[src/rtl/dma_prog_regs_if.sv]
// rtl/dma_prog_regs_if.sv - host I/O strobe bus between the CPU bus interface and dma_prog_regs
interface dma_prog_regs_if;
    logic       CS_N;
    logic       IOR_N;
    logic       IOW_N;
    logic       HLDA;
    logic [3:0] ADDR_L;
    logic [7:0] DB_IN;
    logic [7:0] DB_OUT;
    logic       DB_OE;

    modport master (
        output CS_N, IOR_N, IOW_N, HLDA, ADDR_L, DB_IN,
        input  DB_OUT, DB_OE
    );

    modport slave (
        input  CS_N, IOR_N, IOW_N, HLDA, ADDR_L, DB_IN,
        output DB_OUT, DB_OE
    );
endinterface

[src/rtl/dma_prog_regs.sv]
// rtl/dma_prog_regs.sv - DMA programming registers: channel address/count, mode, mask, command, status
// Define DMA_AUTOINIT_EN to reload a channel's current registers from base on TC when its autoinit mode bit is set.
module dma_prog_regs #(
    parameter int NUM_CH = 4,
    parameter int ADDR_W = 16
) (
    input  logic                     CLK,
    input  logic                     RESET_N,
    dma_prog_regs_if.slave           bus,
    input  logic [NUM_CH-1:0]        REQ,
    input  logic [NUM_CH-1:0]        TC,
    input  logic [NUM_CH-1:0]        UPD_VALID,
    input  logic [NUM_CH*ADDR_W-1:0] UPD_ADDR,
    input  logic [NUM_CH*ADDR_W-1:0] UPD_WC,
    output logic [NUM_CH*ADDR_W-1:0] CURR_ADDR,
    output logic [NUM_CH*ADDR_W-1:0] CURR_WC,
    output logic [NUM_CH*6-1:0]      MODE,
    output logic [NUM_CH-1:0]        MASK,
    output logic [7:0]               COMMAND
);
    localparam int         NB      = ADDR_W / 8;
    localparam logic [1:0] BP_LAST = 2'(NB - 1);
    localparam logic [1:0] MP_LAST = 2'(NUM_CH - 1);

    logic              r_iow_q;
    logic              r_ior_q;
    logic [1:0]        r_bp;
    logic [1:0]        r_mp;
    logic [ADDR_W-1:0] r_base_addr [NUM_CH];
    logic [ADDR_W-1:0] r_base_wc   [NUM_CH];
    logic [ADDR_W-1:0] r_cur_addr  [NUM_CH];
    logic [ADDR_W-1:0] r_cur_wc    [NUM_CH];
    logic [5:0]        r_mode      [NUM_CH];
    logic [NUM_CH-1:0] r_mask;
    logic [NUM_CH-1:0] r_tc;
    logic [7:0]        r_command;
    logic [7:0]        r_db_out;
    logic              r_db_oe;

    logic              w_wr;
    logic              w_rd;
    logic              w_mclr;
    logic [1:0]        w_ch;
    logic              w_ch_ok;
    logic [NUM_CH-1:0] w_wr_addr;
    logic [NUM_CH-1:0] w_wr_wc;
    logic [NUM_CH-1:0] w_reload;
    logic [ADDR_W-1:0] w_cur_word;
    logic [7:0]        w_cur_byte;
    logic [5:0]        w_mode_sel;
    logic [7:0]        w_rd_data;

    // An access is the first cycle of a falling strobe; a held strobe or both strobes low never repeats it.
    assign w_wr    = !bus.CS_N && !bus.HLDA && bus.IOR_N && r_iow_q && !bus.IOW_N;
    assign w_rd    = !bus.CS_N && !bus.HLDA && bus.IOW_N && r_ior_q && !bus.IOR_N;
    assign w_mclr  = w_wr && (bus.ADDR_L == 4'hD);
    assign w_ch    = bus.ADDR_L[2:1];
    assign w_ch_ok = !bus.ADDR_L[3] && ({1'b0, w_ch} < 3'(NUM_CH));

    always_ff @(posedge CLK or negedge RESET_N) begin
        if (!RESET_N) begin
            r_iow_q <= 1'b1;
            r_ior_q <= 1'b1;
        end else begin
            r_iow_q <= bus.IOW_N;
            r_ior_q <= bus.IOR_N;
        end
    end

    always_comb begin
        w_wr_addr = '0;
        w_wr_wc   = '0;
        w_reload  = '0;
        for (int c = 0; c < NUM_CH; c++) begin
            w_wr_addr[c] = w_wr && w_ch_ok && (w_ch == 2'(c)) && !bus.ADDR_L[0];
            w_wr_wc[c]   = w_wr && w_ch_ok && (w_ch == 2'(c)) &&  bus.ADDR_L[0];
`ifdef DMA_AUTOINIT_EN
            w_reload[c]  = TC[c] && r_mode[c][2];
`else
            w_reload[c]  = 1'b0;
`endif
        end
    end

    always_comb begin
        w_cur_word = '0;
        w_cur_byte = '0;
        w_mode_sel = '0;
        for (int c = 0; c < NUM_CH; c++) begin
            if (w_ch == 2'(c)) begin
                w_cur_word = bus.ADDR_L[0] ? r_cur_wc[c] : r_cur_addr[c];
            end
            if (r_mp == 2'(c)) begin
                w_mode_sel = r_mode[c];
            end
        end
        for (int b = 0; b < NB; b++) begin
            if (r_bp == 2'(b)) begin
                w_cur_byte = w_cur_word[b*8 +: 8];
            end
        end
        w_rd_data = '0;
        if (!bus.ADDR_L[3]) begin
            if (w_ch_ok) begin
                w_rd_data = w_cur_byte;
            end
        end else begin
            case (bus.ADDR_L[2:0])
                3'd0:    w_rd_data = {4'(REQ), 4'(r_tc)};
                3'd3:    w_rd_data = {w_mode_sel, r_mp};
                3'd7:    w_rd_data = 8'(r_mask);
                default: w_rd_data = '0;
            endcase
        end
    end

    // Current registers: a host byte write wins over an autoinit reload, which wins over engine write-back.
    always_ff @(posedge CLK or negedge RESET_N) begin
        if (!RESET_N) begin
            for (int c = 0; c < NUM_CH; c++) begin
                r_base_addr[c] <= '0;
                r_base_wc[c]   <= '0;
                r_cur_addr[c]  <= '0;
                r_cur_wc[c]    <= '0;
            end
        end else if (w_mclr) begin
            for (int c = 0; c < NUM_CH; c++) begin
                r_base_addr[c] <= '0;
                r_base_wc[c]   <= '0;
                r_cur_addr[c]  <= '0;
                r_cur_wc[c]    <= '0;
            end
        end else begin
            for (int c = 0; c < NUM_CH; c++) begin
                if (w_wr_addr[c]) begin
                    for (int b = 0; b < NB; b++) begin
                        if (r_bp == 2'(b)) begin
                            r_base_addr[c][b*8 +: 8] <= bus.DB_IN;
                            r_cur_addr[c][b*8 +: 8]  <= bus.DB_IN;
                        end
                    end
                end else if (w_reload[c]) begin
                    r_cur_addr[c] <= r_base_addr[c];
                end else if (UPD_VALID[c]) begin
                    r_cur_addr[c] <= UPD_ADDR[c*ADDR_W +: ADDR_W];
                end
                if (w_wr_wc[c]) begin
                    for (int b = 0; b < NB; b++) begin
                        if (r_bp == 2'(b)) begin
                            r_base_wc[c][b*8 +: 8] <= bus.DB_IN;
                            r_cur_wc[c][b*8 +: 8]  <= bus.DB_IN;
                        end
                    end
                end else if (w_reload[c]) begin
                    r_cur_wc[c] <= r_base_wc[c];
                end else if (UPD_VALID[c]) begin
                    r_cur_wc[c] <= UPD_WC[c*ADDR_W +: ADDR_W];
                end
            end
        end
    end

    always_ff @(posedge CLK or negedge RESET_N) begin
        if (!RESET_N) begin
            r_bp <= '0;
            r_mp <= '0;
        end else if (w_mclr) begin
            r_bp <= '0;
            r_mp <= '0;
        end else begin
            if ((w_wr || w_rd) && w_ch_ok) begin
                r_bp <= (r_bp == BP_LAST) ? 2'd0 : r_bp + 2'd1;
            end else if (w_wr && (bus.ADDR_L == 4'hC)) begin
                r_bp <= '0;
            end else if (w_rd && (bus.ADDR_L == 4'hC)) begin
                r_bp <= BP_LAST;
            end
            if (w_wr && (bus.ADDR_L == 4'hC)) begin
                r_mp <= '0;
            end else if (w_rd && (bus.ADDR_L == 4'hB)) begin
                r_mp <= (r_mp == MP_LAST) ? 2'd0 : r_mp + 2'd1;
            end
        end
    end

    always_ff @(posedge CLK or negedge RESET_N) begin
        if (!RESET_N) begin
            r_command <= '0;
            r_mask    <= '1;
            r_tc      <= '0;
            for (int c = 0; c < NUM_CH; c++) begin
                r_mode[c] <= '0;
            end
        end else if (w_mclr) begin
            r_command <= '0;
            r_mask    <= '1;
            r_tc      <= '0;
            for (int c = 0; c < NUM_CH; c++) begin
                r_mode[c] <= '0;
            end
        end else begin
            // A status read clears the latch but a same-cycle TC still lands.
            if (w_rd && (bus.ADDR_L == 4'h8)) begin
                r_tc <= TC;
            end else begin
                r_tc <= r_tc | TC;
            end
            if (w_wr) begin
                case (bus.ADDR_L)
                    4'h8: r_command <= bus.DB_IN;
                    4'hA: begin
                        for (int c = 0; c < NUM_CH; c++) begin
                            if (bus.DB_IN[1:0] == 2'(c)) begin
                                r_mask[c] <= bus.DB_IN[2];
                            end
                        end
                    end
                    4'hB: begin
                        for (int c = 0; c < NUM_CH; c++) begin
                            if (bus.DB_IN[1:0] == 2'(c)) begin
                                r_mode[c] <= bus.DB_IN[7:2];
                            end
                        end
                    end
                    4'hE:    r_mask <= '0;
                    4'hF:    r_mask <= bus.DB_IN[NUM_CH-1:0];
                    default: ;
                endcase
            end
        end
    end

    always_ff @(posedge CLK or negedge RESET_N) begin
        if (!RESET_N) begin
            r_db_out <= '0;
            r_db_oe  <= 1'b0;
        end else if (w_mclr) begin
            r_db_out <= '0;
            r_db_oe  <= 1'b0;
        end else begin
            if (w_rd) begin
                r_db_out <= w_rd_data;
            end
            if (w_rd) begin
                r_db_oe <= 1'b1;
            end else if (bus.IOR_N) begin
                r_db_oe <= 1'b0;
            end
        end
    end

    always_comb begin
        CURR_ADDR = '0;
        CURR_WC   = '0;
        MODE      = '0;
        for (int c = 0; c < NUM_CH; c++) begin
            CURR_ADDR[c*ADDR_W +: ADDR_W] = r_cur_addr[c];
            CURR_WC[c*ADDR_W +: ADDR_W]   = r_cur_wc[c];
            MODE[c*6 +: 6]                = r_mode[c];
        end
    end

    assign MASK       = r_mask;
    assign COMMAND    = r_command;
    assign bus.DB_OUT = r_db_out;
    assign bus.DB_OE  = r_db_oe;
endmodule

[src/flat_wrapper.sv]
// flat-port wrapper written by rule: the top's interface ports become plain ports
module dma_prog_regs_flat 
#(
    parameter int NUM_CH = 4,
    parameter int ADDR_W = 16
)
  (CLK, RESET_N, REQ, TC, UPD_VALID, UPD_ADDR, UPD_WC, CURR_ADDR, CURR_WC, MODE, MASK, COMMAND, bus_CS_N, bus_IOR_N, bus_IOW_N, bus_HLDA, bus_ADDR_L, bus_DB_IN, bus_DB_OUT, bus_DB_OE);
  dma_prog_regs_if bus_i ();
  input  logic CLK;
  input  logic RESET_N;
  input  logic [NUM_CH-1:0] REQ;
  input  logic [NUM_CH-1:0] TC;
  input  logic [NUM_CH-1:0] UPD_VALID;
  input  logic [NUM_CH*ADDR_W-1:0] UPD_ADDR;
  input  logic [NUM_CH*ADDR_W-1:0] UPD_WC;
  output logic [NUM_CH*ADDR_W-1:0] CURR_ADDR;
  output logic [NUM_CH*ADDR_W-1:0] CURR_WC;
  output logic [NUM_CH*6-1:0] MODE;
  output logic [NUM_CH-1:0] MASK;
  output logic [7:0] COMMAND;
  input wire logic [$bits(bus_i.CS_N)-1:0] bus_CS_N;
  input wire logic [$bits(bus_i.IOR_N)-1:0] bus_IOR_N;
  input wire logic [$bits(bus_i.IOW_N)-1:0] bus_IOW_N;
  input wire logic [$bits(bus_i.HLDA)-1:0] bus_HLDA;
  input wire logic [$bits(bus_i.ADDR_L)-1:0] bus_ADDR_L;
  input wire logic [$bits(bus_i.DB_IN)-1:0] bus_DB_IN;
  output wire logic [$bits(bus_i.DB_OUT)-1:0] bus_DB_OUT;
  output wire logic [$bits(bus_i.DB_OE)-1:0] bus_DB_OE;
  assign bus_i.CS_N = bus_CS_N;
  assign bus_i.IOR_N = bus_IOR_N;
  assign bus_i.IOW_N = bus_IOW_N;
  assign bus_i.HLDA = bus_HLDA;
  assign bus_i.ADDR_L = bus_ADDR_L;
  assign bus_i.DB_IN = bus_DB_IN;
  assign bus_DB_OUT = bus_i.DB_OUT;
  assign bus_DB_OE = bus_i.DB_OE;
  dma_prog_regs #(.NUM_CH(NUM_CH), .ADDR_W(ADDR_W)) u_core (.CLK(CLK), .RESET_N(RESET_N), .bus(bus_i), .REQ(REQ), .TC(TC), .UPD_VALID(UPD_VALID), .UPD_ADDR(UPD_ADDR), .UPD_WC(UPD_WC), .CURR_ADDR(CURR_ADDR), .CURR_WC(CURR_WC), .MODE(MODE), .MASK(MASK), .COMMAND(COMMAND));
endmodule
[config.mk]
export PLATFORM = ihp-sg13g2
export DESIGN_NAME = dma_prog_regs_flat
export DESIGN_NICKNAME = d
export VERILOG_FILES = /design/src/rtl/dma_prog_regs_if.sv /design/src/rtl/dma_prog_regs.sv /design/src/flat_wrapper.sv
export SDC_FILE = /design/constraint.sdc
export NUM_CORES = 1
export LEC_CHECK = 0
export BUFFER_PORTS_ARGS = -buffer_cell sg13g2_buf_4
export CAP_MARGIN = 0
export CORE_MARGIN = 30
export CORE_UTILIZATION = 49
export CTS_CLUSTER_SIZE = 4
export DETAILED_ROUTE_END_ITERATION = 8
export GPL_ROUTABILITY_DRIVEN = 0
export GPL_TIMING_DRIVEN = 0
export PLACE_DENSITY = 0.79
export SYNTH_ARGS = -nofsm -noshare
export SYNTH_HDL_FRONTEND = slang
export SYNTH_SLANG_ARGS = --single-unit
export TNS_END_PERCENT = 30
[constraint.sdc]
create_clock -name CLK -period 1.41 [get_ports CLK]
set_clock_uncertainty 0.1 [all_clocks]
set_input_delay 0.0705 -clock CLK [delete_from_list [all_inputs] [get_ports CLK]]
set_output_delay 0.0705 -clock CLK [all_outputs]
set_load 0.1 [all_outputs]
## After elaboration in Yosys (flattened, before gate mapping)

Index checks and enable logic that the tools add are counted.

- Register bits after elaboration: 183
- Output and inout bits: 173
- Word-level logic and storage cells: 226
- Input port bits: 158

- Equality and inequality tests: 39
- Bitwise gates (word level): 1
- Add/sub/neg operators: 2
- Reductions and logical operators: 83
- Mux-type cells: 69

Operator list:

| cell | count |
|---|---|
| 16-bit 2-to-1 mux | 24 |
| 64-bit 2-to-1 mux | 2 |
| 8-bit 2-to-1 mux | 10 |
| 24-bit 2-to-1 mux | 3 |
| 6-bit 2-to-1 mux | 8 |
| 3-bit by 2-bit != test with 1-bit output (second input constant) | 16 |
| 2-bit AND reduction | 17 |
| 3-bit nonzero test | 10 |
| 4-bit == test (second input constant) | 7 |
| 1-bit logical AND | 26 |
| 8-bit one-hot mux with 3 select lines | 1 |
| 3-bit AND reduction | 8 |
| 2-bit 2-to-1 mux | 9 |
| 4-bit 2-to-1 mux | 4 |
| 2-bit nonzero test | 8 |
| 2-bit == test (second input constant) | 6 |
| 3-bit by 1-bit != test with 1-bit output (second input constant) | 4 |
| 4-bit one-hot mux with 3 select lines | 1 |
| 2-bit by 1-bit == test with 1-bit output (second input constant) | 4 |
| 2-bit zero test | 4 |
| 4-bit nonzero test | 2 |
| 1-bit 2-to-1 mux | 7 |
| 1-bit zero test | 6 |
| 2-bit by 1-bit adder with 2-bit output (second input constant) | 2 |
| 5 further kinds | 5 |

## Longest topological paths before layout

Gate-level depths: netlist of the first run.

- Depth in word-level cells: 10
- Depth in mapped cells: 11
- Depth with buffers taken out: 6

## Worst setup path before layout of the first run

No wires, ideal clock.

- Path type: input port to flip-flop
- From: input bus_CS_N
- To: register u_core.r_cur_wc (netlist bit u_core.CURR_WC[24])
- Buffers on the path: 4
- Slack: 0.051 ns
- Data required time: 1.189 ns
- Arrival: 1.138 ns
- Cell stages on the path: 10
- Setup time: 0.121 ns
- Cells stage by stage: or2_1 buf_8 or3_1 buf_8 or2_1 buf_8 a221oi_1 buf_4 a21oi_1 a21o_1

- Word-level cells in the longest chain between the ends: 10
- Elaborated cells between the ends (all ways): 14

RTL lines:

| element | line | text |
|---|---|---|
| start, declared | flat_wrapper.sv:21 | `input wire logic [$bits(bus_i.CS_N)-1:0] bus_CS_N;` |
| 1-bit zero test * | dma_prog_regs.sv:54 | `assign w_wr = !bus.CS_N && !bus.HLDA && bus.IOR_N && r_iow_q && !bus.IOW_N;` |
| 1-bit logical AND * (4 in a row) | dma_prog_regs.sv:54 |  |
| 1-bit logical AND (3 in a row) | dma_prog_regs.sv:76 | `w_wr_wc[c] = w_wr && w_ch_ok && (w_ch == 2'(c)) && bus.ADDR_L[0];` |
| 3-bit by 2-bit != test with 1-bit output (no source line), or another cell as far along | n/a |  |
| 2-bit AND reduction (no source line) or 64-bit 2-to-1 mux (tied branches) | n/a |  |
| end signal, assigned by index | dma_prog_regs.sv:151 | `r_cur_wc[c][b*8 +: 8] <= bus.DB_IN;` |
| end signal, assigned by index | dma_prog_regs.sv:155 | `r_cur_wc[c] <= r_base_wc[c];` |
| end signal, assigned by index | dma_prog_regs.sv:157 | `r_cur_wc[c] <= UPD_WC[c*ADDR_W +: ADDR_W];` |
| end, declared | dma_prog_regs.sv:32 | `logic [ADDR_W-1:0] r_cur_wc [NUM_CH];` |

Every way passes the cells marked *; elsewhere a longest branch is shown, timed or not.
A chain may end at the register's enable or synchronous reset.

## Worst setup path after layout of the first run

- From: register u_core.r_iow_q
- To: register u_core.r_cur_addr (netlist bit u_core.CURR_ADDR[52])

- Word-level cells in the longest chain between the ends: 7
- Elaborated cells between the ends (all ways): 11

RTL lines:

| element | line | text |
|---|---|---|
| start, declared | dma_prog_regs.sv:25 | `logic r_iow_q;` |
| start signal, assigned | dma_prog_regs.sv:65 | `r_iow_q <= bus.IOW_N;` |
| 1-bit logical AND * (2 in a row) | dma_prog_regs.sv:54 |  |
| 1-bit logical AND (3 in a row) | dma_prog_regs.sv:75 | `w_wr_addr[c] = w_wr && w_ch_ok && (w_ch == 2'(c)) && !bus.ADDR_L[0];` |
| 3-bit by 2-bit != test with 1-bit output (no source line), or another cell as far along | n/a |  |
| 2-bit AND reduction (no source line) or 64-bit 2-to-1 mux (tied branches) | n/a |  |
| end signal, assigned by index | dma_prog_regs.sv:139 | `r_cur_addr[c][b*8 +: 8] <= bus.DB_IN;` |
| end signal, assigned by index | dma_prog_regs.sv:143 | `r_cur_addr[c] <= r_base_addr[c];` |
| end signal, assigned by index | dma_prog_regs.sv:145 | `r_cur_addr[c] <= UPD_ADDR[c*ADDR_W +: ADDR_W];` |
| end, declared | dma_prog_regs.sv:31 | `logic [ADDR_W-1:0] r_cur_addr [NUM_CH];` |

Marked as above.

==> key figures, run 1 <==
STA
  • Min cycle time layout: 1.58 ns
  • Slew Limit Fails: 0
  • Rel. slew slack: 84.7%
  • Final Hold Viols: 0
  • Final WS setup: -0.174 ns
  • RSZ-0062 raised after global routing: true
  • # setup viols final: 149
  • Max-fanout violation count: 1
  • Worst Tran Pin Value: 0.383 ns
  • Max Fclk: 631 MHz
  • Tcrit/Tclk final: 112%

Place
  • I/O Buffers: 317
  • Worst slack, placed: -1.01 ns
  • Placed instance count: 1582
  • DP HPWL: 60700 µm

Finish
  • Final cell count without fillers: 1835
  • Sequential Area: 8970 µm²
  • Layout area overhead: 53.8%
  • Antenna diodes: 0
  • Layout cell share with drive strength beyond 1: 33.0%
  • Fin nets: 1986
  • Filler cells: 1424
  • Multi-input logic area: 9360 µm²

Critical path
  • Register-to-Register Path Depth: 7
  • Crit Reg-Reg Endpoint: u_core.CURR_ADDR[52]
  • Critical Path RT: 1.56 ns
  • CP Launch Type: flop
  • Critical path's slowest cell: a221oi_1
  • CP peak stage delay: 0.24 ns
  • CP Max Fanout: 8
  • Launch point of the worst path: u_core.r_iow_q
  • Worst setup path class: flop to flop
  • Crit path DAT: 1.73 ns
  • Worst reg-to-reg setup slack: -0.17 ns
  • CP endpoint kind: flop
  • Critical-path cell list: or3_1, or2_1, buf_8, a221oi_1, buf_4, a21oi_2, a21o_1
  • FF-to-FF Start: u_core.r_iow_q

Clocking
  • Clock tree from TritonCTS: built
  • Clock Sinks: 183
  • Max clock buf depth: 3
  • Clock Pin Slew Worst Setup and Hold Paths: 0.03 ns
  • Clk Latency, worst-skew pair: 0.38 ns
  • Num CTS Buffers: 49
  • H-Tree Level Count: 5
  • Clock root cell: buf_8

Die
  • # IOs: 331
  • Die width: 260 µm
  • Core area: 39200 µm²
  • Tapcells: 0
  • Starting Density: 50.1%
  • Cell row count: 52
  • Die Height: 260 µm
  • Full die area: 67700 µm²

Synthesis
  • Ys flop type: dfrbpq_1
  • Mean post-synth cell area: 16.8 µm²
  • Mapped Area: 19700 µm²
  • Yosys reg bits: 183
  • Syn Inst Count: 1170
  • Synth cell types: 32
  • Most frequent cell after synthesis: dfrbpq_1
  • Yosys top cell by area: dfrbpq_1
  • Share of the synthesized area in the top cell type: 45.6%
  • Top cells by area, synth: dfrbpq_1 (46%), a21oi_1 (7.2%), mux2_1 (7.2%), nand2_1 (6.3%), mux4_1 (5.2%)
  • Top cell types by occurrence after synthesis: dfrbpq_1 (183), nand2_1 (171), a21oi_1 (156)
  • Syn nets: 1328
  • Synth warnings: 1
  • Sequential area share after synthesis: 45.6%

Drt
  • Antenna Nets Post-Route: 0
  • Vias: 13.2k
  • Vias per cell: 7.18
  • 1st-iter DRT viols: 1519
  • # DRC: 0
  • Wirelength per Cell: 45.0 µm
  • Initial DRT Pass Iterations: 5
  • Drt total wl: 82600 µm

Hold path
  • Min-delay worst type: input pin to flop
  • Hold path depth: 6
  • Hold Startpoint: bus_HLDA
  • WHS Endpoint: u_core.bus.DB_OUT[7]

Pwr
  • Worst VDD drop: 16.5 mV
  • PwrDens: 590 nW/µm²
  • Leakage power: 917 nW

Global route
  • GR Util All Layers: 14.9%
  • Initial antenna violation count: 0
  • Pin count of the biggest net entering global routing: 17
  • Vias in the first global route: 12.2k
  • First-pass GRT wire length: 111000 µm
  • Grt total ovfl: 0

Run
  • Max-Cap Viols: 0

Status
  • Violated checks: fanout limit, setup timing
  • Status: finished, violations left
-- what timing repair did --
item	CTS	global route
pin swaps	18	31
setup endpoints to repair	177	184
hold buffers	148	4
setup buffers	28	21
resized for setup	112	77
hold endpoints to repair	144	3
-- power breakdown --
part / internal [W] / total, W / switching, W
Clock: 0.00339 / 0.00517 / 0.00178
Combinational: 0.00161 / 0.00469 / 0.00308
Sequential: 0.00755 / 0.00796 / 0.000413
-- stage by stage --
stage	utilization [%]	hold WS, ns	power [W]	TNS [ns]	instance area, µm²
after global routing	77.0	0.0132	0.0181	-21.69	30200
after global placement	61.8	0.103	0.0121	-46.16	24300
final	77.0	0.0350	0.0178	-11.30	30200
after detailed placement	63.5	0.102	0.0122	-112.43	24900
after CTS	75.5	-0.0235	0.0176	-9.37	29600
after floorplan	-	0.0213	0.0106	0	19700
-- state kept, by name (all words and copies together) (netlist names) --
register and cells:
u_core.CURR_WC 64, u_core.bus.DB_OE 1, u_core.r_mp 2, u_core.r_tc 4, u_core.CURR_ADDR 64, u_core.MASK 4, u_core.r_bp 2, u_core.COMMAND 8
u_core.r_ior_q 1, u_core.MODE 24, u_core.r_iow_q 1, u_core.bus.DB_OUT 8
-- cell usage in the layout, fill, tap and decap left out, types with 19 or more instances in the layout --
cell type        n
buf_1          113
nor2_1          39
buf_2           68
nand2_1        161
inv_1           69
buf_4          362
a22oi_1         67
dfrbpq_1       181
a21oi_2         49
a21oi_1        107
a21o_1          67
nand3_1         19
dlygate4sd3_1  151
buf_16          19
o21ai_1         59
mux2_1          78
buf_8           63
mux4_1          27
-- per-layer routing --
layer   track usage [%]  routed length, µm  vias up
Metal1                -                  -     5599
Metal2             35.0              36100     6268
Metal3             23.4              34800     1198
Metal4             2.59              10500      109
Metal5            0.251               1190        -
-- how the worst max path moves through the flow --
stage / end / slack (ns) / cells past startpoint
5_1_grt: u_core.CURR_ADDR[18] / -0.25 / 7
2_1_floorplan: u_core.CURR_WC[24] / 0.05 / 10
3_3_place_gp: u_core.MODE[6] / -0.25 / 1
3_5_place_dp: u_core.MASK[0] / -1.01 / 12
6_report: u_core.CURR_ADDR[52] / -0.17 / 7
4_1_cts: u_core.CURR_ADDR[59] / -0.15 / 9
-- final cells by class --
cell class	count	area share [%]
buffer	114	4.80
clock buffer	49	4.98
clock inverter	9	0.162
inverter	60	1.08
multi-input combinational	806	31.0
sequential	183	29.7
timing repair buffer	614	28.3
-- cell families (layout without fill, tap and decap cells) --
family | Yosys count | in the layout | synth area share, %
AO/OA/AOI/OAI | 363 | 363 | 19.0
multiplexers | 105 | 105 | 12.4
XOR/XNOR | 2 | 2 | 0.148
AND/OR/NAND/NOR | 336 | 336 | 14.3
flip-flops | 183 | 183 | 45.6
buffers and inverters | 181 | 846 | 8.49
-- critical path, delay by kind of cell (launching register included) --
| family | cells | cell delay (ns) |
|---|---|---|
| AO/OA/AOI/OAI | 3 | 0.42 |
| AND/OR/NAND/NOR | 2 | 0.39 |
| buffers and inverters | 2 | 0.32 |
| flip-flops | 1 | 0.22 |
Power figures use the tool's default switching activity.
==> inputs of run 2 (changes only) <==
--- a/config.mk
+++ b/config.mk
@@ -7,7 +7,7 @@
 export LEC_CHECK = 0
 export BUFFER_PORTS_ARGS = -buffer_cell sg13g2_buf_4
 export CAP_MARGIN = 0
-export CORE_MARGIN = 30
+export CORE_MARGIN = 20
 export CORE_UTILIZATION = 49
 export CTS_CLUSTER_SIZE = 4
 export DETAILED_ROUTE_END_ITERATION = 8
==> constraint.sdc (replaced) <==
create_clock -name CLK -period 1.41 [get_ports CLK]
set_clock_uncertainty 0.1 [all_clocks]
set_input_delay 0.282 -clock CLK [delete_from_list [all_inputs] [get_ports CLK]]
set_output_delay 0.282 -clock CLK [all_outputs]
set_load 0.1 [all_outputs]
==> key figures, run 2 (same netlist as run 1, synthesis figures left out) <==
Critical path
  • Crit Reg-Reg Endpoint: u_core.CURR_ADDR[1]
  • Worst reg-to-reg setup slack: -0.16 ns
  • Critical Path RT: 1.57 ns
  • CP endpoint kind: flop
  • CP Launch Type: flop
  • Crit path DAT: 1.74 ns
  • Most used cell, CP: buf_8
  • CP peak stage delay: 0.24 ns
  • Critical path's slowest cell: or3_2
  • FF-to-FF Start: u_core.r_iow_q
  • CP Max Fanout: 8
  • Worst setup path class: flop to flop
  • Launch point of the worst path: u_core.r_iow_q
  • Top Family by Delay on Critical Path: simple AND/OR/NAND/NOR gates
  • Register-to-Register Path Depth: 8
  • CP bufs+invs: 3
  • Critical-path cell list: or3_2, or2_1, buf_8, buf_8, a221oi_1, buf_4, a21oi_1, a21o_1

Finish
  • Commonest non-fill, non-tap cells in the layout: buf_4 (364), dfrbpq_1 (182), nand2_1 (169)
  • Fin nets: 1843
  • Filler cells: 1676
  • Final cell count without fillers: 1692
  • Antenna diodes: 0
  • Layout area overhead: 42.8%
  • Layout cell share with drive strength beyond 1: 36.3%
  • Commonest non-fill, non-tap cell in the layout: buf_4
  • Fin util: 71.5%

Die
  • Cell row count: 52
  • Die Height: 240 µm
  • Starting Density: 50.1%
  • Die width: 240 µm
  • Core area: 39200 µm²
  • Tapcells: 0
  • # IOs: 331
  • Full die area: 57700 µm²

Hold path
  • Hold path depth: 3
  • Hold Startpoint: UPD_WC[36]
  • WHS Endpoint: u_core.CURR_WC[36]
  • Min-delay worst type: input pin to flop

STA
  • Max-fanout violation count: 1
  • RSZ-0062 raised after global routing: true
  • Slew Limit Fails: 0
  • Worst Tran Pin Value: 0.336 ns
  • # setup viols final: 130
  • Worst hold slack: 0.0307 ns
  • Tcrit/Tclk final: 112%
  • Setup TNS: -10.34 ns
  • Final Hold Viols: 0
  • Rel. slew slack: 86.6%
  • Min cycle time layout: 1.57 ns
  • Max Fclk: 635 MHz
  • Final WS setup: -0.164 ns

Global route
  • Grt total ovfl: 0
  • Pin count of the biggest net entering global routing: 17
  • Initial antenna violation count: 0
  • GR Util All Layers: 16.0%
  • First-pass GRT wire length: 99900 µm
  • Vias in the first global route: 11.4k

Pwr
  • Switching power: 0.00512 W
  • PwrDens: 623 nW/µm²
  • Reg power frac: 45.5%
  • Comb power frac: 25.0%
  • Switching Share: 29.3%
  • Clock power frac: 29.6%
  • Leakage power: 983 nW
  • Worst VDD drop: 13.6 mV
  • Internal: 0.0124 W

Run
  • Max-Cap Viols: 0

Drt
  • # DRC: 0
  • Vias per cell: 7.14
  • 1st-iter DRT viols: 1273
  • Wirelength per Cell: 43.0 µm
  • Vias: 12.1k
  • Initial DRT Pass Iterations: 5
  • Drt total wl: 72800 µm
  • Antenna Nets Post-Route: 0

Clocking
  • H-Tree Level Count: 5
  • Clk Latency, worst-skew pair: 0.38 ns
  • Max clock buf depth: 3
  • Clock tree from TritonCTS: built
  • Num CTS Buffers: 49
  • Clock Pin Slew Worst Setup and Hold Paths: 0.03 ns
  • Clock Sinks: 183
  • Clock root cell: buf_8

Place
  • DP HPWL: 57200 µm
  • I/O Buffers: 317
  • Worst slack, placed: -1.20 ns
  • Placed instance count: 1583

Status
  • Status: finished, violations left
  • Violated checks: fanout limit, setup timing
==> run 2: how the worst max path moves through the flow <==
stage | to | slack [ns] | cells after the start
finish | u_core.CURR_ADDR[1] | -0.16 | 8
global route | u_core.CURR_ADDR[1] | -0.21 | 8
CTS | u_core.CURR_ADDR[53] | -0.17 | 9
detailed placement | u_core.MASK[0] | -1.20 | 12
global placement | u_core.CURR_ADDR[3] | -0.45 | 1
floorplan | u_core.CURR_WC[24] | -0.13 | 10
==> run 2: layout make-up <==
cell class | instances | area [µm²] | share of cell area (%)
sequential | 183 | 8970 | 31.9
clock buffer | 49 | 1500 | 5.36
timing repair buffer | 471 | 6390 | 22.8
multi-input combinational | 806 | 9360 | 33.4
inverter | 60 | 327 | 1.16
buffer | 114 | 1470 | 5.23
clock inverter | 9 | 49.0 | 0.175
==> run 2: stage by stage <==
stage / instance area [µm²] / total power, W
CTS: 27500 / 0.0173
global route: 28100 / 0.0178
global placement: 24300 / 0.0121
floorplan: 19700 / 0.0106
detailed placement: 25000 / 0.0122
finish: 28100 / 0.0175
==> run 2: power groups by stage <==
stage                     sequential [W]  combinational, W  clock, W
after CTS                        0.00794           0.00427   0.00510
after floorplan                  0.00960          0.000975         0
after global routing             0.00799           0.00449   0.00533
final                            0.00795           0.00436   0.00516
after global placement           0.00799           0.00408         0
after detailed placement         0.00799           0.00418         0
==> run 2: timing repair <==
action / 4_1_cts / 5_1_grt
setup endpoints to repair: 177 / 176
setup buffers: 30 / 23
endpoints found under the hold margin: 7 / 0
gates resized for setup: 148 / 85
hold buffers: 6 / 0
pin swaps: 26 / 48
==> run 2: worst register-to-register path, stage delays in order (launching register included) <==
cell and delay (ns):
dfrbpq_2 0.21, or3_2 0.24, or2_1 0.16, buf_8 0.10, buf_8 0.08, a221oi_1 0.19, buf_4 0.20, a21oi_1 0.07
a21o_1 0.13
==> run 2: metal layers <==
layer	vias to the layer above	wire, µm	GRT usage [%]
Metal5	-	551	0.197
Metal2	5785	32400	38.1
Metal4	56	7740	1.68
Metal1	5311	-	-
Metal3	932	32100	25.4
==> inputs of run 3 (changes only) <==
--- a/config.mk
+++ b/config.mk
@@ -13,6 +13,7 @@
 export DETAILED_ROUTE_END_ITERATION = 8
 export GPL_ROUTABILITY_DRIVEN = 0
 export GPL_TIMING_DRIVEN = 0
+export HOLD_SLACK_MARGIN = 0.06
 export PLACE_DENSITY = 0.79
 export SYNTH_ARGS = -nofsm -noshare
 export SYNTH_HDL_FRONTEND = slang
==> key figures, run 3 (same netlist as run 1, synthesis figures left out) <==
Clocking
  • Clk Latency, worst-skew pair: 0.38 ns
  • Clock root cell: buf_8
  • H-Tree Level Count: 5
  • Clock tree from TritonCTS: built
  • Max clock buf depth: 3
  • Num CTS Buffers: 49
  • Clock Pin Slew Worst Setup and Hold Paths: 0.03 ns
  • Clock Sinks: 183

STA
  • Worst hold slack: 0.0805 ns
  • Rel. slew slack: 85.9%
  • Final Hold Viols: 0
  • Setup TNS: -12.44 ns
  • RSZ-0062 raised after global routing: true
  • Final WS setup: -0.166 ns
  • Tcrit/Tclk final: 112%
  • Slew Limit Fails: 0
  • Max-fanout violation count: 1
  • Worst Tran Pin Value: 0.354 ns
  • Min cycle time layout: 1.58 ns
  • # setup viols final: 160
  • Max Fclk: 635 MHz

Hold path
  • Hold Startpoint: UPD_ADDR[56]
  • Min-delay worst type: input pin to flop
  • Hold path depth: 4

Critical path
  • Top Family by Delay on Critical Path: buffers and inverters
  • CP peak stage delay: 0.27 ns
  • CP endpoint kind: flop
  • CP Max Fanout: 8
  • CP bufs+invs: 6
  • Worst setup path class: input pin to flop
  • Crit path depth: 10
  • Launch point of the worst path: bus_ADDR_L[3]
  • Critical Path RT: 1.57 ns
  • Critical path's slowest cell: a221oi_1
  • FF-to-FF Start: u_core.r_iow_q
  • Most used cell, CP: buf_2
  • Register-to-Register Path Depth: 7
  • Crit path DAT: 1.73 ns
  • CP Launch Type: input pin
  • Critical-path cell list: buf_2, buf_2, buf_2, inv_1, buf_2, and2_1, a221oi_1, buf_4, a21oi_2, a21o_1

Finish
  • Layout area overhead: 47.8%
  • Commonest non-fill, non-tap cell in the layout: buf_4
  • Antenna diodes: 0
  • Multi-input logic area: 9190 µm²
  • Filler cells: 1542
  • Layout cell share with drive strength beyond 1: 32.5%
  • Fin nets: 1915
  • Sequential Area: 8970 µm²
  • Commonest non-fill, non-tap cells in the layout: buf_4 (360), dfrbpq_1 (182), nand2_1 (170)

Global route
  • Initial antenna violation count: 0
  • GR Util All Layers: 16.5%
  • Pin count of the biggest net entering global routing: 17
  • Grt total ovfl: 0
  • First-pass GRT wire length: 104000 µm
  • Vias in the first global route: 11.9k

Pwr
  • Final Power: 0.0176 W
  • Comb power frac: 25.5%
  • Internal: 0.0125 W
  • Reg power frac: 45.2%
  • Leakage power: 960 nW
  • Worst VDD drop: 11.4 mV
  • PwrDens: 606 nW/µm²
  • Switching Share: 29.2%
  • Switching power: 0.00514 W
  • Clock power frac: 29.3%

Drt
  • Drt total wl: 74400 µm
  • # DRC: 0
  • Metal4 WL: 8530 µm
  • 1st-iter DRT viols: 1354
  • Antenna Nets Post-Route: 0
  • Metal3 WL post-DR: 32100 µm
  • Vias: 12.4k
  • Wirelength per Cell: 42.2 µm
  • Initial DRT Pass Iterations: 5
  • Top Layer Used: Metal5
  • WL Metal2: 33000 µm
  • Vias per cell: 7.00

Place
  • Worst slack, placed: -1.20 ns
  • DP HPWL: 57200 µm
  • I/O Buffers: 317

Die
  • Full die area: 57700 µm²
  • Tapcells: 0
  • Die Height: 240 µm
  • Die width: 240 µm
  • Core area: 39200 µm²
  • Cell row count: 52
  • Starting Density: 50.1%
  • # IOs: 331

Status
  • Status: finished, violations left
  • Violated checks: fanout limit, setup timing

Run
  • Max-Cap Viols: 0
==> run 3: power groups by stage <==
stage               sequential [W]  combinational (W)  clock (W)
floorplan                  0.00960           0.000975          0
global placement           0.00799            0.00408          0
detailed placement         0.00799            0.00418          0
CTS                        0.00794            0.00442    0.00510
global route               0.00799            0.00463    0.00533
finish                     0.00796            0.00449    0.00515
==> run 3: metrics by stage <==
stage                     std cells  cell area, µm²  util, %
final                          1764           29000     74.0
after global routing           1764           29000     74.0
after CTS                      1750           28800     73.3
after detailed placement       1583           25000     63.6
after global placement         1487           24300     61.8
after floorplan                1170           19700        -
==> run 3: repair_timing <==
item                                    in CTS  in global routing
pin swaps                                   26                 20
endpoints found under the hold margin       85                  1
hold buffers                                85                  1
setup buffers                               30                 15
gates cloned                                 0                  0
resized for setup                          148                 32
endpoints found under the setup margin     177                177
==> run 3: per-layer routing <==
metal   up-vias  track usage, %
Metal3      992            25.4
Metal2     5830            39.4
Metal4       70            2.80
Metal5        -           0.298
Metal1     5464               -
==> run 3: final timing paths <==
path / to / slack (ns)
setup / recovery: u_core.CURR_ADDR[53] / -0.17
hold reg to reg: u_core.COMMAND[2] / 0.20
min in group asynchronous: u_core.MODE[4] / 0.16
setup reg to reg: u_core.CURR_ADDR[53] / -0.14
hold / removal: u_core.CURR_ADDR[56] / 0.08
max in group asynchronous: u_core.MODE[9] / 0.21
==> run 3: cell type report <==
class | instances | area share (%)
timing repair buffer | 543 | 26.1
inverter | 60 | 1.12
sequential | 183 | 30.9
clock inverter | 9 | 0.169
buffer | 114 | 4.90
clock buffer | 49 | 5.18
multi-input combinational | 806 | 31.7
==> run 3: worst reg2reg max path: cells and delay by family (launching register included) <==
family                 cells  stage delay [ns]
buffers and inverters      2             0.32
AND/OR/NAND/NOR            2             0.35
flip-flops                 1             0.22
AO/OA/AOI/OAI              3             0.43
